$ cat config.mk
export PLATFORM = asap7
export DESIGN_NAME = prog_gpio_v2
export DESIGN_NICKNAME = d
export VERILOG_FILES = /design/src/rtl/prog_gpio_pkg.sv /design/src/rtl/prog_gpio_v2_filter.sv /design/src/rtl/prog_gpio_v2.sv
export SDC_FILE = /design/constraint.sdc
export NUM_CORES = 1
export LEC_CHECK = 0
export ABC_AREA = 1
export BUFFER_PORTS_ARGS = -buffer_cell BUFx4_ASAP7_75t_R
export CAP_MARGIN = 20
export CORE_MARGIN = 1
export CORE_UTILIZATION = 60
export CORNER = WC
export DETAILED_ROUTE_END_ITERATION = 10
export GPL_ROUTABILITY_DRIVEN = 0
export MAX_ROUTING_LAYER = M5
export PLACE_DENSITY = 0.78
export SLEW_MARGIN = 20
export SYNTH_ARGS = -nofsm -noshare
export SYNTH_HDL_FRONTEND = slang
export SYNTH_SLANG_ARGS = --single-unit
$ cat constraint.sdc
# times in ps, capacitances in fF
create_clock -name clk -period 650 [get_ports clk]
set_input_delay 130 -clock clk [delete_from_list [all_inputs] [get_ports clk]]
set_output_delay 130 -clock clk [all_outputs]
set_load 0.5 [all_outputs]
$ cat src/rtl/prog_gpio_pkg.sv
// Register map and address width shared by the GPIO block.
// Offsets are byte addresses on the Avalon-MM slave.
package prog_gpio_pkg;

  localparam int ADDR_W = 6;

  localparam logic [ADDR_W-1:0] REG_DATA = 6'h00;
  localparam logic [ADDR_W-1:0] REG_DIR  = 6'h04;
  localparam logic [ADDR_W-1:0] REG_MASK = 6'h08;
  localparam logic [ADDR_W-1:0] REG_POL  = 6'h0C;
  localparam logic [ADDR_W-1:0] REG_EDGE = 6'h10;
  localparam logic [ADDR_W-1:0] REG_STAT = 6'h14;
  localparam logic [ADDR_W-1:0] REG_SET  = 6'h18;
  localparam logic [ADDR_W-1:0] REG_CLR  = 6'h1C;
  localparam logic [ADDR_W-1:0] REG_FILT = 6'h20;

endpackage

$ cat src/rtl/prog_gpio_v2_filter.sv
// Per-pin input conditioning: 2-flop synchroniser then glitch filter.
// Ports: clk, rst_n, filt (required count), pin (async), level (filtered).
module gpio_filter #(
  parameter int FILT_W = 8
) (
  input  logic              clk,
  input  logic              rst_n,
  input  logic [FILT_W-1:0] filt,
  input  logic              pin,
  output logic              level
);

  logic              s1;
  logic              s2;
  logic [FILT_W-1:0] cnt;

  // level follows s2 only after filt+1 consecutive differing samples;
  // comparing against the live filt lets a new count take effect at once
  always_ff @(posedge clk or negedge rst_n) begin
    if (!rst_n) begin
      s1    <= 1'b0;
      s2    <= 1'b0;
      cnt   <= '0;
      level <= 1'b0;
    end else begin
      s1 <= pin;
      s2 <= s1;
      if (s2 == level) begin
        cnt <= '0;
      end else if (cnt >= filt) begin
        level <= s2;
        cnt   <= '0;
      end else begin
        cnt <= cnt + FILT_W'(1);
      end
    end
  end

endmodule

$ cat src/rtl/prog_gpio_v2.sv
// Avalon-MM programmable GPIO with filtered inputs and interrupts.
// Ports: clk, reset_n, avs_* slave, irq, pio_o, pio_i.
module prog_gpio_v2
  import prog_gpio_pkg::*;
#(
  parameter int               WIDTH   = 32,
  parameter int               FILT_W  = 8,
  parameter logic [WIDTH-1:0] OUT_RST = '0
) (
  input  logic              clk,
  input  logic              reset_n,
  input  logic [ADDR_W-1:0] avs_address,
  input  logic              avs_write,
  input  logic [31:0]       avs_writedata,
  input  logic              avs_read,
  output logic [31:0]       avs_readdata,
  output logic              irq,
  output logic [WIDTH-1:0]  pio_o,
  input  logic [WIDTH-1:0]  pio_i
);

  logic [WIDTH-1:0]  out_reg;
  logic [WIDTH-1:0]  dir;
  logic [WIDTH-1:0]  mask;
  logic [WIDTH-1:0]  pol;
  logic [WIDTH-1:0]  edge_sel;
  logic [WIDTH-1:0]  status;
  logic [WIDTH-1:0]  in_filt;
  logic [WIDTH-1:0]  prev;
  logic [FILT_W-1:0] filt;

  logic [WIDTH-1:0]  wd;
  logic [WIDTH-1:0]  w1c;
  logic [WIDTH-1:0]  evt;
  logic [WIDTH-1:0]  edge_evt;
  logic [WIDTH-1:0]  lvl_evt;
  logic [31:0]       rdata;

  for (genvar i = 0; i < WIDTH; i++) begin : g_pin
    gpio_filter #(
      .FILT_W(FILT_W)
    ) u_filt (
      .clk  (clk),
      .rst_n(reset_n),
      .filt (filt),
      .pin  (pio_i[i]),
      .level(in_filt[i])
    );
  end

  assign wd    = avs_writedata[WIDTH-1:0];
  assign pio_o = out_reg & dir;

  assign w1c = (avs_write && avs_address == REG_STAT) ? wd : '0;

  // pol=0: rising / high active; pol=1: falling / low active
  assign edge_evt = (in_filt & ~prev & ~pol)
                  | (~in_filt & prev & pol);
  assign lvl_evt  = in_filt ^ pol;
  assign evt      = (edge_sel & edge_evt)
                  | (~edge_sel & lvl_evt);

  always_comb begin
    rdata = '0;
    unique case (1'b1)
      avs_address == REG_DATA:
        rdata = 32'((out_reg & dir) | (in_filt & ~dir));
      avs_address == REG_DIR:  rdata = 32'(dir);
      avs_address == REG_MASK: rdata = 32'(mask);
      avs_address == REG_POL:  rdata = 32'(pol);
      avs_address == REG_EDGE: rdata = 32'(edge_sel);
      avs_address == REG_STAT: rdata = 32'(status);
      avs_address == REG_FILT: rdata = 32'(filt);
      default:                 rdata = '0;
    endcase
  end

  always_ff @(posedge clk or negedge reset_n) begin
    if (!reset_n) begin
      out_reg  <= OUT_RST;
      dir      <= '0;
      mask     <= '0;
      pol      <= '0;
      edge_sel <= '0;
      filt     <= '0;
    end else if (avs_write) begin
      unique case (1'b1)
        avs_address == REG_DATA: out_reg  <= wd;
        avs_address == REG_SET:  out_reg  <= out_reg | wd;
        avs_address == REG_CLR:  out_reg  <= out_reg & ~wd;
        avs_address == REG_DIR:  dir      <= wd;
        avs_address == REG_MASK: mask     <= wd;
        avs_address == REG_POL:  pol      <= wd;
        avs_address == REG_EDGE: edge_sel <= wd;
        avs_address == REG_FILT:
          filt <= avs_writedata[FILT_W-1:0];
        default: ;
      endcase
    end
  end

  // a set event in the same cycle as W1C keeps the bit set
  always_ff @(posedge clk or negedge reset_n) begin
    if (!reset_n) begin
      status       <= '0;
      prev         <= '0;
      irq          <= 1'b0;
      avs_readdata <= '0;
    end else begin
      status       <= (status & ~w1c) | evt;
      prev         <= in_filt;
      irq          <= |(status & mask);
      avs_readdata <= avs_read ? rdata : '0;
    end
  end

endmodule

==> metrics.md, run 1 <==
| Metric | Value |
|---|---|
| Via density | `a little over 7` |
| TritonRoute pass-1 iters | `4` |
| Final setup vio count | `0` |
| GRT Util Overall | `16.3%` |
| Nets | `4,567` |
| HP Class | `in -> async` |
| RSZ-0062 raised after global routing | `no` |
| WP data required | `744 ps` |
| Endpoints failing hold | `0` |
| First-pass GRT wire length | `16,700 µm` |
| Maximum VDD drop | `around 2.2 mV` |
| Max Slew Vio Count | `0` |
| Area grow syn2layout | `11.2%` |
| Filler cells | `4,725` |
| Detailed placer's ending HPWL | `7570 µm` |
| Worst Slack Setup Final | `112 ps` |
| Synth cell types | `36` |
| Final Skew | `roughly 16 ps` |
| Largest Register | `g_pin.u_filt.cnt` |
| Final core occ | `67.6%` |
| Slew HR | `26.2%` |
| Wirelength per Cell | `2.24 µm` |
| Number of flip-flops under the largest register name | `256` |
| Root Buffer | `BUFx8` |
| Total congestion overflow | `0` |
| Final Critical Period | `538 ps` |
| Post-synthesis sequential area ratio | `42.6%` |
| Largest net degree at the start of global routing | `74` |
| Synthesized cell area | `550 µm²` |
| Synth Instances | `3,758` |
| Vias | `34.3k` |
| Share of cells above drive strength 1 | `19.2%` |
| Port Buffer Count | `138` |
| Crit Path Max Fanout | `32` |
| Yosys synthesis warning count | `1` |
| Worst setup path start | `filt[5]` |
| Status | `finished clean` |
| WL final | `10,700 µm` |
| Clock Sink Count | `approximately 600` |
| Reg2Reg Launch Point | `filt[5]` |
| Vias in the first global route | `just over 30k` |
| Clock latency on the worst-skew pair | `137 ps` |
| CTS tree | `built` |
| Average cell area after synthesis | `0.146 µm²` |
| Pwr dens | `4420 nW/µm²` |
| Number of synthesized register bits | `617` |
| Die area | `about 1000 µm²` |
| DRC Markers | `0` |
| FFs w/ async S/R, synth | `100%` |
| Initial Util | `60.8%` |
| Htree depth | `2` |
| Vert. Die Dim | `32.3 µm` |
| Die W | `32.3 µm` |
| Resize count post-CTS | `0` |
| CTS max path bufs | `3` |
| Fin crit share | `82.8%` |
| Floorplan row count | `111` |
| Hold_buf cts | `33` |
| Routed Antenna Nets | `0` |
| Clk slew on worst S/H paths | `roughly 23 ps` |
| Setup CP Type | `reg -> reg` |
| Fmax achieved | `around 1900 MHz` |
| TritonCTS buffer count | `38` |
| Crit. End Element | `register` |
| Dpl ws | `122 ps` |
| Leak pwr | `6090 nW` |
| Total core area | `approximately 900 µm²` |
| Data arrival, critical path | `633 ps` |
| Crit path launch type | `register` |
| Main flop type after synthesis | `DFFASRHQNx1` |
| First DRT Iteration DRCs | `slightly below 800` |
| Postcts setup bufs | `0` |
| Final TNS setup | `0 ps` |
| Slew of the pin with the lowest slew margin | `~240 ps` |
| IO Count | `139` |
| Pwr Total | `2.70 mW` |
| Number of max-cap violations | `0` |
| Diode count | `0` |
## area by class of cell
cell class | instances | area, µm² | area share, %
sequential | 617 | 234 | 38.3
timing repair buffer | 250 | 25.4 | 4.16
tap | 278 | 8.11 | 1.33
inverter | 507 | 22.4 | 3.67
clock buffer | 58 | 14.6 | 2.38
multi-input combinational | 2462 | 279 | 45.6
tie | 617 | 27.0 | 4.42
clock inverter | 9 | 1.11 | 0.181
## stage by stage
step	hold slack, ps	std cells	cell area [µm²]
floorplan	67.2	4374	577
global placement	67.4	4694	592
detailed placement	67.8	4696	593
CTS	19.0	4796	611
global route	16.3	4798	611
finish	22.3	4798	611
## report_power, final
group          leakage (nW)  switching (mW)  internal (mW)
logic                  4410           0.586          0.406
clock network           325           0.313          0.370
registers              1360           0.166          0.852
total                  6090            1.07           1.63
## critical path, cell delays in order (launching register included)
cell and delay [ps]:
DFFASRHQNx1 107, BUFx3 128, XNOR2x2 91, NAND2x1 23
NOR2x1 20, OAI21x1 30, NAND3x2 54, NOR2x1 26
## metal layers
layer | wire length [µm] | GRT usage [%] | vias to the layer above
M1 | - | - | 12700
M2 | 3950 | 32.1 | 19400
M3 | 5330 | 25.5 | 2038
M4 | 1280 | 2.05 | 140
M5 | 172 | 1.50 | 0
M6 | 0 | - | 0
M7 | 0 | - | -
## placed cells by master, fill, tap and decap left out, types with 10 or more instances in the layout
master       netlist  routed
NOR2x1           680     680
DFFASRHQNx1      617     617
TIEHIx1            1     617
INVx1            498     497
NAND2x1          368     368
AO21x1           274     273
XNOR2x2          189     189
OAI21x1          169     169
BUFx4              0     137
OAI22x1          134     134
XOR2x2           120     120
OA21x2            82      82
AOI21x1           79      79
BUFx2            109      71
NAND3x1           64      64
NOR3x1            63      63
AOI22x1           45      45
NOR2x2            40      40
BUFx16f            0      34
NAND3x2           31      31
MAJx2             30      30
BUFx6f            13      28
OR2x2             27      27
AOI211x1          18      18
AND3x1            12      12
BUFx8              0      11
BUFx5              0      11
AND4x1            10      10
## cell usage after synthesis, drive strengths merged (45+ instances only)
library cell,instances,area (µm²)
NOR2,720,65.3
DFFASRHQN,617,234
INV,507,22.4
NAND2,376,33.4
AO21,274,24.0
XNOR2,189,30.3
BUF,171,14.6
OAI21,169,19.7
OAI22,134,19.5
XOR2,120,19.2
NAND3,95,19.3
OA21,82,8.37
AOI21,79,9.21
NOR3,64,10.4
AOI22,45,6.56
## worst paths after layout
path / end / slack, ps / cells after the start
hold reg to reg: g_pin[11].u_filt.s2 / 60 / 1
hold / removal: g_pin[1].u_filt.s1 / 22 / 2
setup / recovery: g_pin[6].u_filt.cnt[3] / 112 / 7
min in group clk: g_pin[0].u_filt.s1 / 30 / 2
max in group asynchronous: out_reg[23] / 385 / 3
setup reg to reg: g_pin[6].u_filt.cnt[3] / 112 / 7
## kinds of logic after synthesis
family,after synthesis,synth area share [%]
other,1,0.00796
flip-flops,617,42.6
AO/OA/AOI/OAI,806,16.6
adder cells (fa/ha/maj),30,0.716
AND/OR/NAND/NOR,1317,24.4
buffers and inverters,678,6.72
XOR/XNOR,309,9.02
Note: power is estimated with default switching activity, not from simulation.
==> inputs of run 2 (changes only) <==
- CORE_UTILIZATION: 60 -> 57
- PLACE_DENSITY: 0.78 -> 0.77
- clock period: 650 -> 430 ps (I/O delays scaled with it)
==> metrics.md, run 2 (synthesized netlist as in run 1, its figures left out) <==
| Metric | Value |
|---|---|
| Largest Register | `g_pin.u_filt.cnt (unchanged)` |
| Leak pwr | `6620 nW (was 6090 nW)` |
| Vert. Die Dim | `33.1 µm (was 32.3 µm)` |
| GRT Util Overall | `16.0% (was 16.3%)` |
| Via density | `6.99 (was 7.14)` |
| Number of max-cap violations | `0 (unchanged)` |
| Sw frac | `39.1% (was 39.5%)` |
| Number of flip-flops under the largest register name | `256 (unchanged)` |
| Clk slew on worst S/H paths | `24 ps (was 23 ps)` |
| WL final | `11,100 µm (was 10,700 µm)` |
| Pwr dens | `6600 nW/µm² (was 4420 nW/µm²)` |
| CTS max path bufs | `3 (unchanged)` |
| Slew of the pin with the lowest slew margin | `164 ps (was 236 ps)` |
| Final setup vio count | `60 (was 0)` |
| Most frequent cells in the layout | `NOR2x1 (677), DFFASRHQNx1 (617), TIEHIx1 (617), INVx1 (496), NAND2x1 (365) (was NOR2x1 (680), DFFASRHQNx1 (617), TIEHIx1 (617), INVx1 (497), NAND2x1 (368))` |
| Register Area | `234 µm² (unchanged)` |
| Cell-by-cell trace of the critical path | `BUFx10 > BUFx3 > XNOR2x2 > NAND2x1 > NOR2x1 > OAI21x1 > NAND2x2 > NAND2x1 > NAND2x1 (was BUFx3 > XNOR2x2 > NAND2x1 > NOR2x1 > OAI21x1 > NAND3x2 > NOR2x1)` |
| IO Count | `139 (unchanged)` |
| Crit Path Max Fanout | `8 (was 32)` |
| Final Cell Area | `635 µm² (was 611 µm²)` |
| CTS tree | `built (unchanged)` |
| Initial Util | `57.6% (was 60.8%)` |
| Placed Area | `607 µm² (was 593 µm²)` |
| Maximum VDD drop | `3.37 mV (was 2.16 mV)` |
| Max stage delay on crit path | `93 ps (was 128 ps)` |
| Routed Antenna Nets | `0 (unchanged)` |
| Floorplan row count | `114 (was 111)` |
| HP Class | `in -> reg (was in -> async)` |
| Crit path launch type | `register (unchanged)` |
| Wirelength per Cell | `2.21 µm (was 2.24 µm)` |
| First DRT Iteration DRCs | `689 (was 779)` |
| Clock Sink Count | `617 (unchanged)` |
| Share of cells above drive strength 1 | `23.4% (was 19.2%)` |
| M3 WL | `5520 µm (was 5330 µm)` |
| CP max-delay cell | `DFFASRHQNx1 (was BUFx3)` |
| WP data required | `530 ps (was 744 ps)` |
| Nets | `4,800 (was 4,567)` |
| Final Skew | `14.0 ps (was 15.5 ps)` |
| Filler cells | `4,839 (was 4,725)` |
| Detailed placer's ending HPWL | `8170 µm (was 7570 µm)` |
| First-pass GRT wire length | `17,000 µm (was 16,700 µm)` |
| Worst Slack Setup Final | `-14.2 ps (was 112 ps)` |
| Top cell by count, worst path | `NAND2x1 (was NOR2x1)` |
| Internal cell power | `2.55 mW (was 1.63 mW)` |
| Root Buffer | `BUFx8 (unchanged)` |
| Clk pwr share | `24.9% (was 25.3%)` |
| TritonCTS buffer count | `37 (was 38)` |
| Total core area | `954 µm² (was 905 µm²)` |
| Area occupied by multi-input gates | `279 µm² (about the same)` |
| Die area | `1090 µm² (was 1040 µm²)` |
| Endpoints failing hold | `0 (unchanged)` |
| Crit. End Element | `register (unchanged)` |
| Port Buffer Count | `138 (unchanged)` |
| Htree depth | `2 (unchanged)` |
| Commonest non-fill, non-tap cell in the layout | `NOR2x1 (unchanged)` |
| Final Critical Period | `444 ps (was 538 ps)` |
| Status | `finished, violations left (was finished clean)` |
| WL M4 | `1390 µm (was 1280 µm)` |
| Setup CP Type | `reg -> reg (unchanged)` |
| Failing checks | `setup timing` |
| DRC Markers | `0 (unchanged)` |
| Hold slack | `11.5 ps (was 22.3 ps)` |
| DRT M2 WL | `4030 µm (was 3950 µm)` |
| Clock latency on the worst-skew pair | `139 ps (was 137 ps)` |
| Max Slew Vio Count | `0 (unchanged)` |
| Sequential Power Share | `36.4% (was 37.8%)` |
| Die W | `33.1 µm (was 32.3 µm)` |
| RSZ-0062 raised after global routing | `yes (was no)` |
| Slew HR | `48.7% (was 26.2%)` |
| Total congestion overflow | `0 (unchanged)` |
| Data arrival, critical path | `544 ps (was 633 ps)` |
| Fin crit share | `103% (was 82.8%)` |
| Largest net degree at the start of global routing | `64 (was 74)` |
| Vias | `35.2k (was 34.3k)` |
| Fmax achieved | `2250 MHz (was 1860 MHz)` |
| Post-Place Cells | `4,837 (was 4,696)` |
| Final Instance Count excl. Fillers | `5,040 (was 4,798)` |
| Logic pwr share | `38.7% (was 36.9%)` |
| Diode count | `0 (unchanged)` |
| Vias in the first global route | `31.4k (was 30.9k)` |
| Area grow syn2layout | `15.6% (was 11.2%)` |
| TritonRoute pass-1 iters | `4 (unchanged)` |
| Net switching power | `1.64 mW (was 1.07 mW)` |
## run 2: worst paths after layout
path	to	slack [ps]	from	cells after the start
min in group asynchronous	g_pin[27].u_filt.s2	26	reset_n	3
hold reg to reg	g_pin[13].u_filt.s2	64	g_pin[13].u_filt.s1	1
setup / recovery	g_pin[19].u_filt.level	-14	filt[5]	9
hold / removal	g_pin[25].u_filt.s1	11	pio_i[25]	3
max in group asynchronous	g_pin[15].u_filt.cnt[6]	303	reset_n	3
setup reg to reg	g_pin[19].u_filt.level	-14	filt[5]	9
## run 2: worst max-delay path, delay by kind of cell (launching register included)
family | cells | cell delay (ps)
buf+inv | 2 | 96
flops | 1 | 93
compound gates | 1 | 43
xor+xnor | 1 | 46
simple gates | 5 | 123
## run 2: power groups by stage
| stage | clock [mW] | sequential, mW | combinational, mW |
|---|---|---|---|
| 5_1_grt | 1.09 | 1.54 | 1.70 |
| 6_report | 1.04 | 1.53 | 1.62 |
| 4_1_cts | 1.05 | 1.52 | 1.60 |
| 2_1_floorplan | 0 | 1.50 | 1.28 |
| 3_5_place_dp | 0 | 1.55 | 1.57 |
| 3_3_place_gp | 0 | 1.54 | 1.55 |
## run 2: cell type report
cell class	instances	area share (%)
tie cells	617	4.25
flip-flops and latches	617	36.8
well taps	286	1.31
clock inverters	9	0.158
multi-input cells	2462	44.0
inverters	507	3.55
repair inverters	1	0.0230
clock buffers	58	2.33
repair buffers	483	7.59
## run 2: repair_timing
action                                  CTS  global route
hold endpoints to repair                200             1
hold buffers                             98             1
endpoints found under the setup margin  244           294
setup buffers                            19            14
pin swaps                                13            59
cloned                                    0             4
## run 2: stage by stage
| step | setup WS, ps | total power [mW] | utilization (%) | TNS (ps) |
|---|---|---|---|---|
| after detailed placement | -12.5 | 3.12 | 63.6 | -749 |
| after floorplan | 24.6 | 2.78 | - | 0 |
| after CTS | -15.7 | 4.18 | 66.2 | -947 |
| final | -14.2 | 4.19 | 66.6 | -206 |
| after global placement | -8.60 | 3.10 | 63.6 | -270 |
| after global routing | -27.5 | 4.34 | 66.6 | -2716 |
## run 2: per-layer routing
| metal | track usage, % | vias to the layer above | part of all wire (%) |
|---|---|---|---|
| M1 | - | 13100 | - |
| M2 | 31.5 | 19800 | 36 |
| M3 | 25.0 | 2082 | 50 |
| M4 | 2.01 | 166 | 12 |
| M5 | 1.57 | 0 | 1.8 |
| M6 | - | 0 | 0 |
| M7 | - | - | 0 |
==> inputs of run 3 (changes only) <==
- CELL_PAD_IN_SITES_DETAIL_PLACEMENT: not set -> 1
- CELL_PAD_IN_SITES_GLOBAL_PLACEMENT: not set -> 2
- CORE_UTILIZATION: 57 -> 40
- RECOVER_POWER: not set -> 50
- SETUP_SLACK_MARGIN: not set -> 50.0
==> metrics.md, run 3 (synthesized netlist as in run 1, its figures left out) <==
| Metric | Value |
|---|---|
| Status | `finished, violations left (unchanged)` |
| Failing checks | `slew limit, setup timing (was setup timing)` |
| WP data required | `529 ps (was 530 ps)` |
| HP Class | `in -> reg (unchanged)` |
| CTS max path bufs | `3 (unchanged)` |
| IO Count | `139 (unchanged)` |
| Port Buffer Count | `138 (unchanged)` |
| TritonCTS buffer count | `40 (was 37)` |
| Post-Place Cells | `4,895 (was 4,837)` |
| Setup CP Type | `reg -> reg (unchanged)` |
| Diode count | `0 (unchanged)` |
| Final TNS setup | `-944 ps (was -206 ps)` |
| Most frequent cells in the layout | `NOR2x1 (673), DFFASRHQNx1 (617), TIEHIx1 (617), INVx1 (497), NAND2x1 (349) (was NOR2x1 (677), DFFASRHQNx1 (617), TIEHIx1 (617), INVx1 (496), NAND2x1 (365))` |
| Routed Antenna Nets | `0 (unchanged)` |
| Htree depth | `2 (unchanged)` |
| Clock Sink Count | `617 (unchanged)` |
| Leak pwr | `6760 nW (was 6620 nW)` |
| Commonest non-fill, non-tap cell in the layout | `NOR2x1 (unchanged)` |
| M4 usage | `1.59% (was 2.01%)` |
| Filler cells | `8,708 (was 4,839)` |
| RSZ-0062 raised after global routing | `yes (unchanged)` |
| GRT Util Overall | `12.8% (was 16.0%)` |
| Crit. End Element | `register (unchanged)` |
| Clock latency on the worst-skew pair | `141 ps (was 139 ps)` |
| Initial Util | `40.5% (was 57.6%)` |
| Endpoints failing hold | `0 (unchanged)` |
| Number of flip-flops under the largest register name | `256 (unchanged)` |
| Pwr dens | `6670 nW/µm² (was 6600 nW/µm²)` |
| Placed Area | `609 µm² (was 607 µm²)` |
| Vias in the first global route | `32.4k (was 31.4k)` |
| Final setup vio count | `199 (was 60)` |
| Via density | `6.87 (was 6.99)` |
| Maximum VDD drop | `3.48 mV (was 3.37 mV)` |
| Final Skew | `14.4 ps (was 14.0 ps)` |
| Largest net degree at the start of global routing | `53 (was 64)` |
| Detailed placer's ending HPWL | `9240 µm (was 8170 µm)` |
| Final Instance Count excl. Fillers | `5,164 (was 5,040)` |
| Final Critical Period | `447 ps (was 444 ps)` |
| Crit Path Max Fanout | `8 (unchanged)` |
| First DRT Iteration DRCs | `670 (was 689)` |
| M2 Use GR | `25.6% (was 31.5%)` |
| Root Buffer | `BUFx8 (unchanged)` |
| Vias | `35.5k (was 35.2k)` |
| GR Util M3 | `19.9% (was 25.0%)` |
| Crit path launch type | `register (unchanged)` |
| Floorplan row count | `136 (was 114)` |
| Final core occ | `47.4% (was 66.6%)` |
| Fin crit share | `104% (was 103%)` |
| Number of max-cap violations | `0 (unchanged)` |
| Area grow syn2layout | `17.2% (was 15.6%)` |
| Largest Register | `g_pin.u_filt.cnt (unchanged)` |
| Fmax achieved | `2240 MHz (was 2250 MHz)` |
| TritonRoute pass-1 iters | `4 (unchanged)` |
| Slew HR | `-18.4% (was 48.7%)` |
| WL final | `12,600 µm (was 11,100 µm)` |
| Share of cells above drive strength 1 | `24.9% (was 23.4%)` |
| Vert. Die Dim | `39.1 µm (was 33.1 µm)` |
| Most Crowded Layer GR | `M2 (unchanged)` |
| Die area | `1530 µm² (was 1090 µm²)` |
| Data arrival, critical path | `546 ps (was 544 ps)` |
| First-pass GRT wire length | `18,900 µm (was 17,000 µm)` |
| Clk slew on worst S/H paths | `26 ps (was 24 ps)` |
| Max Slew Vio Count | `196 (was 0)` |
| Slew of the pin with the lowest slew margin | `379 ps (was 164 ps)` |
| Nets | `4,867 (was 4,800)` |
| Total core area | `1360 µm² (was 954 µm²)` |
| DRC Markers | `0 (unchanged)` |
| Worst Slack Setup Final | `-17.0 ps (was -14.2 ps)` |
| Total congestion overflow | `0 (unchanged)` |
| CTS tree | `built (unchanged)` |
| Die W | `39.1 µm (was 33.1 µm)` |
| Wirelength per Cell | `2.44 µm (was 2.21 µm)` |
| Dpl ws | `-18.4 ps (was -12.5 ps)` |
| Final Cell Area | `644 µm² (was 635 µm²)` |
[run 3: cell count changes in the layout (fill, tap and decap cells not counted), moves of 4 or more]
cell     change
NAND2x2     +16
BUFx10       -4
BUFx4f      +14
NAND2x1     -16
BUFx4       -16
NOR2x1       -4
BUFx5        -8
BUFx2       +70
BUFx12f      +6
BUFx6f       +4
NOR2x2       +4
[run 3: routing by layer]
layer  up-vias  share of wire (%)  routed length, µm
M1       13300                  -                  -
M2       20900                 43               5450
M3        1213                 49               6150
M4         124                6.5                825
M5           0                1.3                167
M6           0                  0                  0
M7           -                  0                  0
[run 3: repair_timing]
action	4_1_cts	5_1_grt
gates cloned	1	1
hold buffers	130	0
setup buffers	53	12
hold endpoints to repair	208	0
pin swaps	83	34
endpoints found under the setup margin	341	353
[run 3: layout make-up]
class / instances / area, µm² / area share (%)
tie cells: 617 / 27.0 / 4.19
inverters: 507 / 22.6 / 3.51
clock inverters: 11 / 0.919 / 0.143
repair buffers: 548 / 53.6 / 8.33
flip-flops and latches: 617 / 234 / 36.3
multi-input cells: 2462 / 280 / 43.6
clock buffers: 61 / 15.5 / 2.40
well taps: 341 / 9.94 / 1.54
[run 3: path summary, 6_finish.rpt]
kind | startpoint | to | slack [ps] | depth (start not counted)
setup / recovery | filt[7] | g_pin[4].u_filt.cnt[2] | -17 | 9
hold / removal | avs_read | avs_readdata[22] | 15 | 3
setup reg to reg | filt[7] | g_pin[4].u_filt.cnt[2] | -17 | 9
hold reg to reg | g_pin[29].u_filt.s1 | g_pin[29].u_filt.s2 | 58 | 1
max in group asynchronous | reset_n | g_pin[15].u_filt.cnt[2] | 135 | 3
min in group asynchronous | reset_n | g_pin[24].u_filt.cnt[0] | 114 | 3
[run 3: critical path, cell delays in order (launching register included)]
cell         delay, ps
DFFASRHQNx1        101
BUFx6f              44
BUFx12f             30
BUFx6f              26
XNOR2x2             44
NAND2x2             23
NOR2x1              21
OAI21x1             28
NAND3x2             53
NOR2x1              26
[run 3: power breakdown]
| part | switching [mW] | internal [mW] |
|---|---|---|
| Combinational | 0.955 | 0.717 |
| Sequential | 0.242 | 1.29 |
| Clock | 0.492 | 0.594 |
[run 3: stage by stage]
stage          power (mW)  hold WS [ps]
6_report             4.30          14.7
2_1_floorplan        2.79          57.8
4_1_cts              4.32          6.74
3_5_place_dp         3.15          68.1
3_3_place_gp         3.13          67.5
5_1_grt              4.47          6.97
